## src/rtl/spi_cmd_master.sv

```systemverilog
// SPI command master: opcode byte then LENGTH data bytes, LSB-first, mode-0 style SCK; optional nSS gap via SPI_CMD_MASTER_NSS_GAP_EN.
// Latency: SCK half-period CLK_DIV clk; no backpressure, tx_data must be valid the cycle after tx_req and start is dropped while busy.
module spi_cmd_master #(
    parameter int CLK_DIV    = 2,
    parameter int BYTE_WIDTH = 8
`ifdef SPI_CMD_MASTER_NSS_GAP_EN
    ,
    parameter int NSS_GAP_CYCLES = 4
`endif
) (
    input  logic                  clk,
    input  logic                  reset_n,
    input  logic                  start,
    input  logic [BYTE_WIDTH-1:0] opcode,
    input  logic [7:0]            length,
    input  logic [BYTE_WIDTH-1:0] tx_data,
    output logic                  tx_req,
    output logic [BYTE_WIDTH-1:0] rx_data,
    output logic                  rx_valid,
    output logic                  busy,
    output logic                  done,
    output logic                  spi_nss,
    output logic                  spi_sck,
    output logic                  spi_mosi,
    input  logic                  spi_miso
);

    localparam int BCW = (BYTE_WIDTH > 1) ? $clog2(BYTE_WIDTH) : 1;
    localparam logic [15:0]    DIV_LAST = 16'(CLK_DIV - 1);
    localparam logic [BCW-1:0] BIT_LAST = BCW'(BYTE_WIDTH - 1);

    localparam logic [2:0] ST_IDLE     = 3'd0;
    localparam logic [2:0] ST_SETUP    = 3'd1;
    localparam logic [2:0] ST_SCK_LO   = 3'd2;
    localparam logic [2:0] ST_SCK_HI   = 3'd3;
    localparam logic [2:0] ST_BYTE_END = 3'd4;
    localparam logic [2:0] ST_HOLD     = 3'd5;
`ifdef SPI_CMD_MASTER_NSS_GAP_EN
    localparam logic [2:0] ST_GAP      = 3'd6;
    localparam logic [15:0] GAP_LAST   = 16'(NSS_GAP_CYCLES - 1);
`endif

    logic [2:0]            state_q, state_d;
    logic [15:0]           timer_q, timer_d;
    logic [BCW-1:0]        bit_q, bit_d;
    logic [7:0]            rem_q, rem_d;
    logic [BYTE_WIDTH-1:0] tx_sr_q, tx_sr_d;
    logic [BYTE_WIDTH-1:0] rx_sr_q, rx_sr_d;
    logic [BYTE_WIDTH-1:0] rx_data_q, rx_data_d;
    logic                  rx_valid_q, rx_valid_d;
    logic                  done_q, done_d;
    logic                  load_q, load_d;

    logic                  timer_done;
    logic                  nss_int;
    logic [BYTE_WIDTH-1:0] rx_shift;

    assign timer_done = (timer_q == DIV_LAST);
    assign rx_shift   = {spi_miso, rx_sr_q[BYTE_WIDTH-1:1]};

    always_comb begin
        state_d    = state_q;
        timer_d    = timer_q;
        bit_d      = bit_q;
        rem_d      = rem_q;
        tx_sr_d    = tx_sr_q;
        rx_sr_d    = rx_sr_q;
        rx_data_d  = rx_data_q;
        rx_valid_d = 1'b0;
        done_d     = 1'b0;
        load_d     = 1'b0;

        // The requested data byte arrives during the first SCK_LO cycle of the next byte.
        if (load_q) begin
            tx_sr_d = tx_data;
        end

        case (state_q)
            ST_IDLE: begin
                if (start) begin
                    state_d = ST_SETUP;
                    tx_sr_d = opcode;
                    rem_d   = length;
                    bit_d   = '0;
                    timer_d = '0;
                end
            end
            ST_SETUP: begin
                if (timer_done) begin
                    state_d = ST_SCK_HI;
                    timer_d = '0;
                    rx_sr_d = rx_shift;
                end else begin
                    timer_d = timer_q + 16'd1;
                end
            end
            ST_SCK_HI: begin
                if (timer_done) begin
                    timer_d = '0;
                    if (bit_q != BIT_LAST) begin
                        state_d = ST_SCK_LO;
                        bit_d   = bit_q + BCW'(1);
                        tx_sr_d = tx_sr_q >> 1;
                    end else begin
                        state_d = ST_BYTE_END;
                        bit_d   = '0;
                    end
                end else begin
                    timer_d = timer_q + 16'd1;
                end
            end
            ST_SCK_LO: begin
                if (timer_done) begin
                    state_d = ST_SCK_HI;
                    timer_d = '0;
                    rx_sr_d = rx_shift;
                end else begin
                    timer_d = timer_q + 16'd1;
                end
            end
            ST_BYTE_END: begin
                rx_data_d  = rx_sr_q;
                rx_valid_d = 1'b1;
                timer_d    = '0;
                if (rem_q != 8'd0) begin
                    rem_d   = rem_q - 8'd1;
                    load_d  = 1'b1;
                    state_d = ST_SCK_LO;
                end else begin
                    state_d = ST_HOLD;
                end
            end
            ST_HOLD: begin
                if (timer_done) begin
                    done_d  = 1'b1;
                    timer_d = '0;
`ifdef SPI_CMD_MASTER_NSS_GAP_EN
                    state_d = ST_GAP;
`else
                    state_d = ST_IDLE;
`endif
                end else begin
                    timer_d = timer_q + 16'd1;
                end
            end
`ifdef SPI_CMD_MASTER_NSS_GAP_EN
            ST_GAP: begin
                if (timer_q == GAP_LAST) begin
                    state_d = ST_IDLE;
                    timer_d = '0;
                end else begin
                    timer_d = timer_q + 16'd1;
                end
            end
`endif
            default: begin
                state_d = ST_IDLE;
                timer_d = '0;
            end
        endcase
    end

    always_ff @(posedge clk or negedge reset_n) begin
        if (!reset_n) begin
            state_q    <= ST_IDLE;
            timer_q    <= '0;
            bit_q      <= '0;
            rem_q      <= '0;
            tx_sr_q    <= '0;
            rx_sr_q    <= '0;
            rx_data_q  <= '0;
            rx_valid_q <= 1'b0;
            done_q     <= 1'b0;
            load_q     <= 1'b0;
        end else begin
            state_q    <= state_d;
            timer_q    <= timer_d;
            bit_q      <= bit_d;
            rem_q      <= rem_d;
            tx_sr_q    <= tx_sr_d;
            rx_sr_q    <= rx_sr_d;
            rx_data_q  <= rx_data_d;
            rx_valid_q <= rx_valid_d;
            done_q     <= done_d;
            load_q     <= load_d;
        end
    end

`ifdef SPI_CMD_MASTER_NSS_GAP_EN
    assign nss_int = (state_q == ST_IDLE) || (state_q == ST_GAP);
`else
    assign nss_int = (state_q == ST_IDLE);
`endif

    // Bypass the shift register while the fresh byte is still only on tx_data.
    assign spi_mosi = nss_int ? 1'b0 : (load_q ? tx_data[0] : tx_sr_q[0]);
    assign spi_nss  = nss_int;
    assign spi_sck  = (state_q == ST_SCK_HI);
    assign busy     = (state_q != ST_IDLE);
    assign done     = done_q;
    assign tx_req   = (state_q == ST_BYTE_END) && (rem_q != 8'd0);
    assign rx_data  = rx_data_q;
    assign rx_valid = rx_valid_q;

endmodule
```

## config.mk

```make
export PLATFORM = ihp-sg13g2
export DESIGN_NAME = spi_cmd_master
export DESIGN_NICKNAME = d
export VERILOG_FILES = /design/src/rtl/spi_cmd_master.sv
export SDC_FILE = /design/constraint.sdc
export NUM_CORES = 1
export LEC_CHECK = 0
export BUFFER_PORTS_ARGS = -buffer_cell sg13g2_buf_1
export CAP_MARGIN = 25
export CORE_MARGIN = 20
export CORE_UTILIZATION = 61
export DETAILED_ROUTE_END_ITERATION = 7
export PLACE_DENSITY = 0.86
export REMOVE_ABC_BUFFERS = 1
export SLEW_MARGIN = 20
export SYNTH_ARGS = -nofsm -noshare
export SYNTH_HDL_FRONTEND = slang
export SYNTH_SLANG_ARGS = --single-unit
export TNS_END_PERCENT = 1
```

## constraint.sdc

```tcl
create_clock -name clk -period 2.81 [get_ports clk]
set_input_delay 0.7025 -clock clk [delete_from_list [all_inputs] [get_ports clk]]
set_output_delay 0.7025 -clock clk [all_outputs]
set_load 0.01 [all_outputs]
```

; Yosys cells after proc, flatten, opt, wreduce, memory -nomap -nowiden
; Index checks and enable logic that the tools add are counted.
[word_totals]
reg_bits = 57
latch_bits = 0
ram_bits = 0
mem_bits_ro = 0
inputBits = 28
elab_cells = 66
n_memories = 0
[classes]
add_sub_neg = 3
multipliers = 0
n_div = 0
n_lt_le_gt_ge = 0
n_eq_ne = 12
n_shift = 0
muxes = 29
bitwise = 0
reduce_logical = 12
[ops]
columns = operator, count
row1 = $mux 8, 6
row2 = $mux 16, 2
row3 = $pmux 16 s2, 1
row4 = $pmux 8 s2, 2
row5 = $mux 3, 9
row6 = $add 16x1->16 const B, 1
row7 = $eq 16x1->1 const B, 1
row8 = $pmux 3 s5, 1
row9 = $reduce_bool 8->1, 1
row10 = $sub 8x1->8 const B, 1
row11 = $mux 1, 7
row12 = $eq 3x2->1 const B, 2
row13 = $eq 3x3->1 const B, 2
row14 = $ne 2x2->1 const B, 3
row15 = $pmux 3 s2, 1
row16 = $reduce_and 3->1, 2
row17 = $ne 2x1->1 const B, 2
row18 = $reduce_and 4->1, 1
row19 = $reduce_bool 2->1, 2
row20 = $reduce_or 4->1, 1
row21 = $add 3x1->3 const B, 1
row22 = $eq 3x1->1 const B, 1
row23 = $logic_not 3->1, 1
row24 = $ne 3x3->1 const B, 1
row25 = other kinds (4), 4

; Depth between registers and ports, before layout
; Gate-level depths: netlist (run 1).
[depth]
word_depth = 4
ltp_mapped = 8
mapped_depth_nobuf = 6

; Worst setup path before layout (run 1)
; Ideal clock, no wire load.
[synth_timing]
path_kind = input to output
startpoint = input port tx_data[0]
endpoint = output port spi_mosi
arrival_time_ns = 0.902
slack_ns = 1.205
cell_stages = 3
cell_sequence = mux2_1 > inv_1 > nor2_1
[synth_via]
elab_chain_len = 2
[synth_lines]
columns = item, line
row1 = start: declaration, 16  ; input logic [BYTE_WIDTH-1:0] tx_data,
row2 = $mux 1 (2 in a row), 196  ; assign spi_mosi = nss_int ? 1'b0 : (load_q ? tx_data[0] : tx_sr_q[0]);
row3 = end: declaration, 24  ; output logic spi_mosi,
; Every way passes these cells.

; Worst setup path after layout (run 1)
[layout_timing]
startpoint = register state_q[1]
endpoint = output port tx_req
[layout_via]
elab_chain_len = 2
[layout_lines]
columns = item, line
row1 = start: declaration, 43  ; logic [2:0] state_q, state_d;
row2 = start signal: assignment, 176  ; state_q <= state_d;
row3 = $eq 3x3->1, 201  ; assign tx_req = (state_q == ST_BYTE_END) && (rem_q != 8'd0);
row4 = $logic_and 1x1->1, 201
row5 = end: declaration, 17  ; output logic tx_req,
; Every way passes these cells.

==> impl_summary.md, run 1 <==
Yosys
Averaged over all synthesized cells, the footprint is 17.5 sq um. The parity-gate share of the synthesized area counting xor and xnor cells is 0.0195. By area the synthesized netlist is led by dfrbpq_1 (53%), mux2_1 (6.9%), o21ai_1 (6.1%). Of the total synthesized cell area, the portion taken by AND, OR, NAND and NOR gates is 0.197. The compound-cell area share of the yosys netlist is 0.143. The synthesized instance count is 299. The share of synthesized area in the top cell type comes to 0.535. The count of synthesis-stage warnings from yosys is 1.

By area, the combinational part of the netlist is dominated by simple AND/OR/NAND/NOR gates. Synthesis instantiated 31 different standard cells from the library. The portion of synthesized area spent on multiplexers is 0.0695. Synthesis inferred 57 register bits. The leading area contributor after synthesis is dfrbpq_1. The total standard cell area after synthesis is 5220 sq um. Of the synthesized area, sequential elements account for 0.535.

Finish
After the last flow step, the layout net total stands at 398. The number of fillers in the final layout is 341. Compared with the post-synthesis result, the final layout area differs by 15.2%. The area occupied by registers is 2790 sq um.

The count of antenna diodes in the layout is 0. The area of the multi-input gates is 2240 sq um. Of the cells placed in the final design, the portion with a size suffix greater than 1 is 0.0560.

Timing
The shortest period the worst path allows is 2.01 ns. For this run, the top clock speed supported by timing is 499 MHz. The number of max-slew violations in the final report is 0. For the final routed database, the setup TNS stands at 0 ns.

The final number of setup-violating endpoints is 0. The worst path meets setup with 0.805 ns of slack. Setup repair after global routing left no endpoint under its margin.

The final number of hold-violating endpoints is 0. The worst pin sits at a relative slew slack of 0.815. At the pin with the least slew margin, the transition time is 0.464 ns. In the finished design, the share of the clock period the worst path needs comes to 0.714. The number of max-fanout violations in the final report is 1.

Between clock sinks in the finished design, the worst skew comes to 0.00640 ns.

Drt
The via density per instance is 6.43. The final route contains 2413 vias. The number of DRC markers after the initial detailed-route iteration is 101. The final layout contains routed wiring with a total length of 8790 um. Dividing the detail-routed wire length by the instance count gives 23.4 um.

The routed design uses 233 um of Metal4 wire. The residual DRC count is 0. The detail route stage leaves a number of antenna-violating nets equal to 0. Wire segments on Metal3 add up to 3750 um in the final route. The detailed router put a total of 4810 um of wire on Metal2. The first detailed-routing pass took 4 iterations.

Power
For this design the static power due to leakage is 162 nW. Across the VDD grid, the largest voltage drop is 2520 uV. For this design the ratio of total power to cell area is 292 nW/um^2.

Placed design
Prior to clock tree synthesis, the placed netlist has a worst setup slack of 1.06 ns. The placed wire-length estimate is 6610 um. Routability-driven placement finished with a final weighted congestion of 0.508.

The number of I/O port buffers is 42.

Worst setup path
The critical-path maximum fanout is 7. In this run the critical register-to-register path is launched from timer_q[5]. The slowest cell on the critical path is dfrbpq_1. The critical path is of the register to output port type. The worst setup path is launched from a register. The endpoint identified for the worst register-to-register timing path is rx_sr_q[2].

Data arrives at the worst endpoint at 1.30 ns. The number of cells on the worst reg-to-reg path is 4. The critical path endpoint category is an output port.

Setup slack on the worst reg-to-reg path comes out at 1.25 ns. The worst setup path startpoint is state_q[1]. Traced cell by cell, the critical path runs through buf_1, nor2b_1, nand2_1, inv_1, and2_1, buf_1.

The most repeated library cell on the critical path is buf_1. The critical path data required time is 2.11 ns. For this run, the slowest stage of the critical path takes 0.19 ns.

Hold path
The origin of the worst min-delay path is rx_data[5]. The worst hold path terminates at rx_data[5]. Counting instances, the worst hold path has a depth of 1. The path class of the tightest hold or removal check is register to register.

Die
The width of the die is 133 um. The site row count is 23. The die covers 17600 sq um.

The area of the placeable core is 8010 sq um. For this configuration, the core starts out at a cell density of 0.652. The floorplan die height is 133 um.

The well-tap cell count is 0. The top-level I/O count is 43.

CTS
The number of cells upsized or downsized after cts is 0. Clock tree synthesis selected as its root buffer the cell buf_4. TritonCTS built the clock tree. After clock tree synthesis, the clock-pin slew on the worst setup and hold paths is 0.03 ns. For this design, the sink count on the clock tree is 57. At the later pin of the worst-skew pair, clock insertion delay measures 0.33 ns. The H-tree depth is 4.

The count of hold buffers inserted by post-cts repair is 0. In this run, CTS created clock tree buffers numbering 17. The number of buffers added for setup after CTS is 0. The maximum clock path buffer count is 2.

Run
The number of max-capacitance violations reported is 0.

GRT
The global route total overflow is 0. In the global route stage, overall resource usage came out at 0.0716. The maximum number of pins on one net before global-route repair is 17. The first global-routing pass estimated 14100 um of wire. The number of global-route vias before repair was 2344. The initial antenna violation count is 0.

Status
The run finished, with violations left. The final reports fail on fanout limit.
critical path, delay by kind of cell (launching register included):
family                 cells  cell delay [ns]
AND/OR/NAND/NOR            3             0.40
flip-flops                 1             0.19
buffers and inverters      3             0.39
final cells by class:
type	count	share of cell area
repair buffers	65	0.0784
flip-flops and latches	57	0.464
clock buffers	17	0.0651
clock inverters	7	0.00633
multi-input cells	214	0.373
inverters	15	0.0136
synthesized netlist by cell type:
library cell / count
nor2b_1: 11
nand3_1: 13
a22oi_1: 7
or4_1: 3
xor2_1: 3
nand2b_1: 5
nand2_2: 1
nand3b_1: 1
or2_1: 4
and2_1: 7
nand4_1: 4
nor2_1: 15
o21ai_1: 35
nor4_1: 8
nor3_2: 2
a21oi_1: 23
mux2_1: 20
buf_4: 1
nor3_1: 8
nor4_2: 1
or3_1: 2
and3_1: 1
dfrbpq_1: 57
a21o_1: 7
buf_1: 10
buf_2: 2
xnor2_1: 4
nand2_1: 23
inv_1: 15
and4_1: 2
a221oi_1: 4
state kept, by name (all words and copies together) (netlist names):
| register | flops |
|---|---|
| rx_sr_q | 8 |
| load_q | 1 |
| rx_data | 8 |
| tx_sr_q | 8 |
| rem_q | 8 |
| bit_q | 3 |
| state_q | 3 |
| rx_valid | 1 |
| timer_q | 16 |
| done | 1 |
layout by cell type, fill, tap and decap left out, types with 5 or more instances in the layout:
master	instances
o21ai_1	35
a21o_1	7
buf_8	16
nor2b_1	11
a22oi_1	7
dfrbpq_1	57
and2_1	7
buf_1	65
a21oi_1	23
inv_1	22
nor3_1	8
nand3_1	13
nor2_1	15
nand2_1	23
nand2b_1	5
mux2_1	20
nor4_1	8
kinds of logic after synthesis:
| family | count (synthesis) |
|---|---|
| AO/OA/AOI/OAI | 76 |
| multiplexers | 20 |
| AND/OR/NAND/NOR | 111 |
| buffers and inverters | 28 |
| XOR/XNOR | 7 |
| flip-flops | 57 |
routing by layer:
layer / vias up / part of all wire / GRT usage
Metal5: - / 0 / 0
Metal1: 1253 / - / -
Metal2: 1090 / 0.55 / 0.186
Metal3: 70 / 0.43 / 0.109
Metal4: 0 / 0.027 / 0.000269
metrics by stage:
stage	hold WS, ns	instance area, sq um	std cells	total power, mW	utilization
after detailed placement	0.305	5590	351	1.10	0.698
after floorplan	0.268	5120	286	1.08	-
final	0.314	6020	375	1.76	0.751
after CTS	0.315	6020	375	1.77	0.751
after global placement	0.283	5590	351	1.10	0.698
after global routing	0.325	6020	375	1.80	0.751
where the power goes:
part / internal [mW] / total (mW) / switching, mW
sequential: 1.07 / 1.07 / 0
combinational: 0.00828 / 0.0231 / 0.0147
clock: 0.435 / 0.670 / 0.235
how the worst max path moves through the flow:
| stage | end | slack [ns] | depth (start not counted) |
|---|---|---|---|
| final | tx_req | 0.80 | 6 |
| after global routing | tx_req | 0.69 | 6 |
| after CTS | tx_req | 0.79 | 6 |
| after detailed placement | spi_mosi | 1.06 | 5 |
| after global placement | spi_mosi | 1.06 | 5 |
| after floorplan | tx_req | 1.02 | 4 |
(Power assumes the default switching activity.)
==> inputs of run 2 (changes only) <==
- CORE_UTILIZATION: 61 -> 57
- PLACE_DENSITY: 0.86 -> 0.81
- clock period: 2.81 -> 2 ns (I/O delays scaled with it)
==> run 2 against run 1 <==
  * Total power up 41%
  * The run still ends with fanout limit unresolved
  * Cell area increased by 0.15%
  * Non-clock buffer count grew 1
  * First-iteration DRC count increased by 38%
  * Clock power grew 41%
  * Routed wire length rose by 1.9%
  * Die area is 4.9% higher
  * Register-to-register slack got worse by 0.74 ns
  * Combinational power grew 43%
  * Clock skew shrank 0.0010 ns
  * Sequential share of layout area down 0.070 points
==> impl_summary.md, run 2 (synthesis results as in run 1) <==
Status
The run finished, with violations left. The final reports fail on fanout limit.

Worst setup path
The worst setup path is of the register to output port kind. Among all stages on the critical path, the largest delay is contributed by dfrbpq_1. The cell count of the worst reg-to-reg path is 4. The signal on the critical path passes through nor2b_1, nand2_1, inv_1, and2_1, buf_1. For the worst setup path, the data arrival time is 1.31 ns. On the worst path, the slowest cell contributes a delay of 0.26 ns.

Tracing the worst setup path back leads to its startpoint at state_q[2]. The startpoint class of the critical path is a register. The worst setup path endpoint is tx_req. The worst setup path is captured at an output port. For the worst setup path, the data required time is 1.50 ns. Along the worst path, the maximum fanout reaches 7. Across all register-to-register paths, the minimum setup slack is 0.51 ns.

The endpoint of the lowest-slack register-to-register path is rx_sr_q[4]. The beginning of the worst register-to-register path is timer_q[5].

CTS
TritonCTS created 17 clock buffers. The count of hold buffers inserted by post-cts repair is 0. Post-CTS timing repair inserted 0 buffers for setup.

The number of cells upsized or downsized after cts is 0. The H-tree depth is 4. The number of clock sinks is 57. Clock-pin slew was measured on the worst setup and hold paths at 0.03 ns. No sink is reached through more buffers than the 2 on the longest clock path.

The clock insertion delay at the later pin of the skew report is 0.33 ns. TritonCTS built the clock tree. The library cell used as clock root buffer is buf_4.

Power
The internal portion of the total power is 2.12 mW. The share of total power dissipated in sequential elements is 0.604. For this design the ratio of total power to cell area is 411 nW/um^2. The share of total power consumed by net switching is 0.144. VDD sags by at most 2210 uV. The net switching power is 0.357 mW.

The part of the power in combinational logic is 0.013. The overall power consumption is 2.48 mW. The share of total power dissipated in the clock network is 0.382. The standby leakage power is 201 nW.

Drt
The total wirelength of the detailed-routed design is 8960 um. In the routed design, unresolved DRC markers number 0. Once detail routing completed, the nets flagged for antenna violations numbered 0. The pre-antenna-repair detailed-routing pass consisted of 4 iterations. The number of DRC markers after the initial detailed-route iteration is 139. The via density per instance is 6.33. The total vias in the final route is 2381. The average wire length per cell after detail routing is 23.8 um.

Placed design
During placement, the flow inserted port buffers numbering 42. The HPWL after detailed placement is 6670 um. In this run the cell area measured after placement is 5600 sq um. The number of placed instances, taps included is 352.

The global placer's final weighted congestion is 0.479.

Finish
The synthesis-to-layout area growth is 15.4%. In the final design database the tool counted 399 nets. The library cell used most frequently in the layout, excluding fill and tap cells, is buf_1. Ranked by flip-flop count, first place goes to timer_q. The register with the most flip-flops in the layout has 16 of them. The repair_antennas step left the layout with diodes totalling 0. The final standard cell count with taps included and fillers excluded is 376. The top cell types in the final layout, fill and taps aside, are buf_1 (65), dfrbpq_1 (57), o21ai_1 (35), nand2_1 (23), a21oi_1 (23). After routing the design area is 6030 sq um. In the final layout, the share of cells above drive strength 1 is 0.0585.

Timing
The worst pin sits at a relative slew slack of 0.828. The number of max-slew violations in the final report is 0. Hold timing on the final database bottoms out at a slack of 0.304 ns. Adding up every negative setup slack in the final design gives 0 ns.

The number of max-fanout violations in the final report is 1. Based on the critical path, the design can be clocked at up to 551 MHz. The worst clock skew on the final layout is 0.00535 ns. The worst path needs 1.81 ns of the cycle, external delays included. The final number of hold-violating endpoints is 0. The measured slew at the worst slew-check pin is 0.430 ns. Setup violations remaining at the end of the flow were counted as 0. Setup repair after global routing left no endpoint under its margin.

The period utilization is 0.907.

Die
The design received a total of 0 well taps at floorplan. Measured along the y axis, the die boundary spans 136 um. In this run the standard cell core region covers 8670 sq um. The initial cell density of the core is 0.603.

The width of the die is 136 um. The site row count is 24. The floorplan die area is 18400 sq um.

The top-level I/O count is 43.

GRT
In this run the most used layer during global routing was Metal2. The first global-routing pass estimated 14300 um of wire. For this run, the total global-route usage over all layers was measured as 0.0702. The global route total overflow is 0. The number of global-route vias before repair was 2354. In the global route stage, Metal2 resource usage came out at 0.179. The maximum number of pins on one net before global-route repair is 17. For this run, global-route usage on Metal4 was measured as 0. The Metal3 track utilization from global routing is 0.110. The initial antenna violation count came to 0.

Hold path
The worst hold path was traced through 2 stages. The path class of the tightest hold or removal check is register to register.

Run
The number of max-capacitance violations reported is 0.
[run 2: cell count changes in the layout (fill, tap and decap cells not counted)]
cell / delta
buf_2: +1
[run 2: cell type report]
cell class | instances | area, sq um
fill | 398 | 2640
clock buffer | 17 | 392
timing repair buffer | 66 | 481
multi-input combinational | 214 | 2240
clock inverter | 7 | 38.1
inverter | 15 | 81.6
sequential | 57 | 2790
[run 2: per-layer routing]
layer,wire [um],part of all wire,up-vias
Metal4,314,0.035,0
Metal1,-,-,1259
Metal3,3900,0.43,53
Metal2,4750,0.53,1069
Metal5,0,0,-
[run 2: power groups by stage]
stage / combinational [mW] / sequential (mW) / clock, mW
2_1_floorplan: 0.00170 / 1.51 / 0
3_3_place_gp: 0.0329 / 1.51 / 0
3_5_place_dp: 0.0331 / 1.51 / 0
4_1_cts: 0.0334 / 1.50 / 0.964
5_1_grt: 0.0361 / 1.50 / 1.01
6_report: 0.0330 / 1.50 / 0.948
[run 2: worst max-delay path: cells and delay by family, from the launching register on]
| family | cells | cell delay [ns] |
|---|---|---|
| buf+inv | 2 | 0.24 |
| simple gates | 3 | 0.48 |
| flops | 1 | 0.26 |
[run 2: through the flow]
stage,util,setup WS (ns)
6_report,0.696,0.186
5_1_grt,0.696,0.0804
4_1_cts,0.696,0.183
3_5_place_dp,0.646,0.505
3_3_place_gp,0.646,0.530
2_1_floorplan,-,0.411
[run 2: worst min-delay path by stage]
stage                           to  startpoint  slack (ns)
final                     rem_q[2]    rem_q[2]        0.30
after CTS                 rem_q[2]    rem_q[2]        0.30
after global routing          done  state_q[0]        0.32
after global placement    rem_q[2]    rem_q[2]        0.29
after floorplan           rem_q[2]    rem_q[2]        0.27
after detailed placement  rem_q[2]    rem_q[2]        0.29
==> inputs of run 3 (changes only) <==
- ABC_AREA: default -> 1
- PLACE_DENSITY: 0.81 -> 0.82
==> run 3 against run 2 <==
  * The run still ends with fanout limit unresolved
  * Total power increased by 69%
  * Largest power group unchanged
  * Routed wire length shrank 1.6%
  * Worst hold slack worse by 0.016 ns
  * Clock skew fell by 0.0020 ns
  * Critical endpoint unchanged
  * Sequential share of layout area grew 0.39 points
  * Clock power shrank 0.5%
  * Setup slack lost 0.0089 ns
==> impl_summary.md, run 3 <==
Yosys
The count of synthesis-stage warnings from yosys is 1. After synthesis, the mean cell area works out to 14.9 sq um. The proportion of netlist area held by the largest area contributor is 0.543. The synthesized flop and latch total is 57. The cell area that synthesis handed to floorplanning was 5140 sq um. The most common cell in the synthesized netlist is dfrbpq_1. Ranked by total cell area, the synthesized netlist is headed by dfrbpq_1 (54%), nand2_1 (6.4%), nor2_1 (6.1%).

After technology mapping, the gate count stands at 346. The number of different library cells used by synthesis comes to 27. The leading area contributor after synthesis is dfrbpq_1. The commonest register cell after synthesis is dfrbpq_1. Ranked by instance count, the synthesized netlist is headed by dfrbpq_1 (57), inv_1 (53), nand2_1 (45). The share of the Yosys chip area taken by registers is 0.543.

CTS
The clock tree synthesis step divided the H-tree into 4 levels. The tree built by TritonCTS fans out to 57 sinks. The TritonCTS clock tree is done. The library cell used as clock root buffer is buf_4. The clock-pin slew on the worst setup and hold paths is 0.03 ns. The number of buffers inserted during clock tree synthesis is 17. The clock insertion delay at the later pin of the skew report is 0.32 ns. Counting along the longest clock path gives a buffer depth of 2.

Drt
In the final routing, the length of wire on Metal2 measures 4380 um. The amount of wire on Metal3 after detailed routing is 4170 um. Before antenna repair, the detailed router went through 4 iterations. The average wire length per cell after detail routing is 20.7 um. The detailed router placed 2486 vias in this run. The residual DRC count is 0. Summed over all layers, the routed wires come to 8810 um. The number of nets still failing antenna checks after routing is 0. After detailed routing, the number of vias per cell comes to 5.84. The highest signal layer in the routed design is Metal4. The total Metal4 wirelength after detailed routing is 263 um.

The number of DRC markers after the initial detailed-route iteration is 115.

Finish
The area occupied by registers is 2790 sq um. The final standard cell utilization of the core is 0.697. The number of flip-flops in the largest register is 16.

The final standard cell count with taps included and fillers excluded is 426. The library cell used most frequently in the layout, excluding fill and tap cells, is buf_1. In the final layout, the share of cells above drive strength 1 is 0.0751. The total number of nets in the final design is 449. The largest register by flop count is timer_q. The synthesis-to-layout area growth is 16.3%. After filler insertion, the fill cell instance count of the layout stands at 411. The area of the multi-input gates is 1980 sq um. The count of antenna diodes in the layout is 0. In the layout the commonest cells are buf_1 (64), inv_1 (60), dfrbpq_1 (57), nand2_1 (44), nor2_1 (43).

Timing
Across the routed clock network, the largest skew measured is 0.00337 ns. For this run, the top clock speed supported by timing is 549 MHz. The smallest hold slack is 0.287 ns.

At the pin with the least slew margin, the transition time is 0.303 ns. The setup TNS is 0 ns. The number of max-fanout violations in the final report was 1.

The relative max-transition margin is 0.879. Setup repair after global routing left no endpoint under its margin. The number of max-slew violations in the final report is 0.

The clock period could shrink to 1.82 ns. The final number of setup-violating endpoints is 0. The period utilization is 0.911. The final number of hold-violating endpoints is 0.

Worst setup path
The startpoint class of the critical path is a register. In this run the critical register-to-register path is launched from rem_q[0]. Data on the critical path arrives at its endpoint at 1.32 ns. The critical path endpoint category is an output port.

At the worst endpoint, the required time is 1.50 ns. Tracing the worst setup path back leads to its startpoint at rem_q[0]. The critical-path maximum fanout is 4. The critical setup path kind is register to output port.

Placed design
The global placer's final weighted congestion is 0.511. The placed wire-length estimate is 6740 um. The number of I/O port buffers is 42.

The number of placed instances, taps included is 402.

Status
The final reports fail on fanout limit. The run finished, with violations left.

Power
VDD sags by at most 7950 uV. The internal power is 3.09 mW. In this run the static leakage power is 197 nW. The power per unit of standard cell area is 699 nW/um^2.

Of the total power, the share spent switching nets is 0.260. The part of the power in combinational logic is 0.235. Of the total power, the clock network draws 0.226. In this run the power spent charging and discharging nets is 1.09 mW. The relative contribution of sequential cells to total power is 0.540.

Die
The floorplan has 24 rows. The well-tap cell count is 0. The floorplan die height is 135 um. In this run the count of I/O pins placed on the die edge is 43. The width of the die is 135 um. For this configuration, the core starts out at a cell density of 0.599. The die covers 18200 sq um. After floorplanning, the core was sized to cover 8580 sq um.

GRT
The initial antenna violation count was 0. The number of global-route vias before repair is 2550. Entering global routing, the biggest net connects 17 pins. The first-pass GRT wire length is 14400 um.

The total global-route track usage is 0.0717. The total overflow left after global routing is 0.

Hold path
The path category of the worst min-delay check is register to register. In this run the most critical hold path is launched from rx_sr_q[0].

Run
The number of max-capacitance violations reported is 0.
run 3: final cells by class:
type / count / area share
flip-flops and latches: 57 / 0.467
repair buffers: 65 / 0.0792
inverters: 55 / 0.0507
clock inverters: 7 / 0.00637
multi-input cells: 225 / 0.331
clock buffers: 17 / 0.0656
run 3: worst paths after layout:
path                            cells after the start     endpoint  slack (ns)
worst max-delay path                                9       tx_req        0.18
worst min-delay path                                2   rx_sr_q[0]        0.29
worst min register to register                      2   rx_sr_q[0]        0.29
min in group asynchronous                           1     bit_q[2]        0.46
worst max register to register                     13     rem_q[0]        0.51
max in group asynchronous                           3  timer_q[14]        1.09
run 3: through the flow:
stage	total power [mW]	area, sq um	setup WS [ns]
after CTS	4.19	5970	0.131
after global placement	3.19	5540	0.540
after detailed placement	3.24	5540	0.494
after global routing	4.40	5980	0.0202
final	4.18	5980	0.177
after floorplan	2.90	5070	0.189
run 3: power groups by stage:
stage	sequential [mW]	combinational (mW)	clock (mW)
after global routing	2.28	1.11	1.01
after detailed placement	2.27	0.969	0
after floorplan	2.26	0.644	0
after global placement	2.26	0.934	0
final	2.26	0.980	0.943
after CTS	2.26	0.980	0.958
run 3: what timing repair did:
item / CTS / global route
setup buffers: 0 / 0
endpoints found under the hold margin: 0 / 0
setup endpoints to repair: 0 / 1
hold buffers: 0 / 0
resized for setup: 0 / 2
run 3: cell families (layout without fill, tap and decap cells):
kind of cell / Yosys count / after routing / synth area share
AOI/OAI and AO/OA: 71 / 71 / 0.131
muxes: 1 / 1 / 0.00353
and+or+nand+nor: 153 / 153 / 0.249
buffers and inverters: 64 / 144 / 0.0738
DFF: 57 / 57 / 0.543
run 3: critical path, stage by stage (launching register included):
cell      delay (ns)
dfrbpq_1        0.20
nor2_1          0.11
nand2_2         0.08
nor2_1          0.06
inv_1           0.06
nor2_1          0.08
inv_1           0.08
nor3_2          0.12
a21oi_2         0.11
buf_1           0.11
run 3: routing by layer:
layer | track usage | vias to the layer above
Metal1 | - | 1318
Metal4 | 0 | 0
Metal3 | 0.123 | 52
Metal2 | 0.169 | 1116
Metal5 | 0 | -
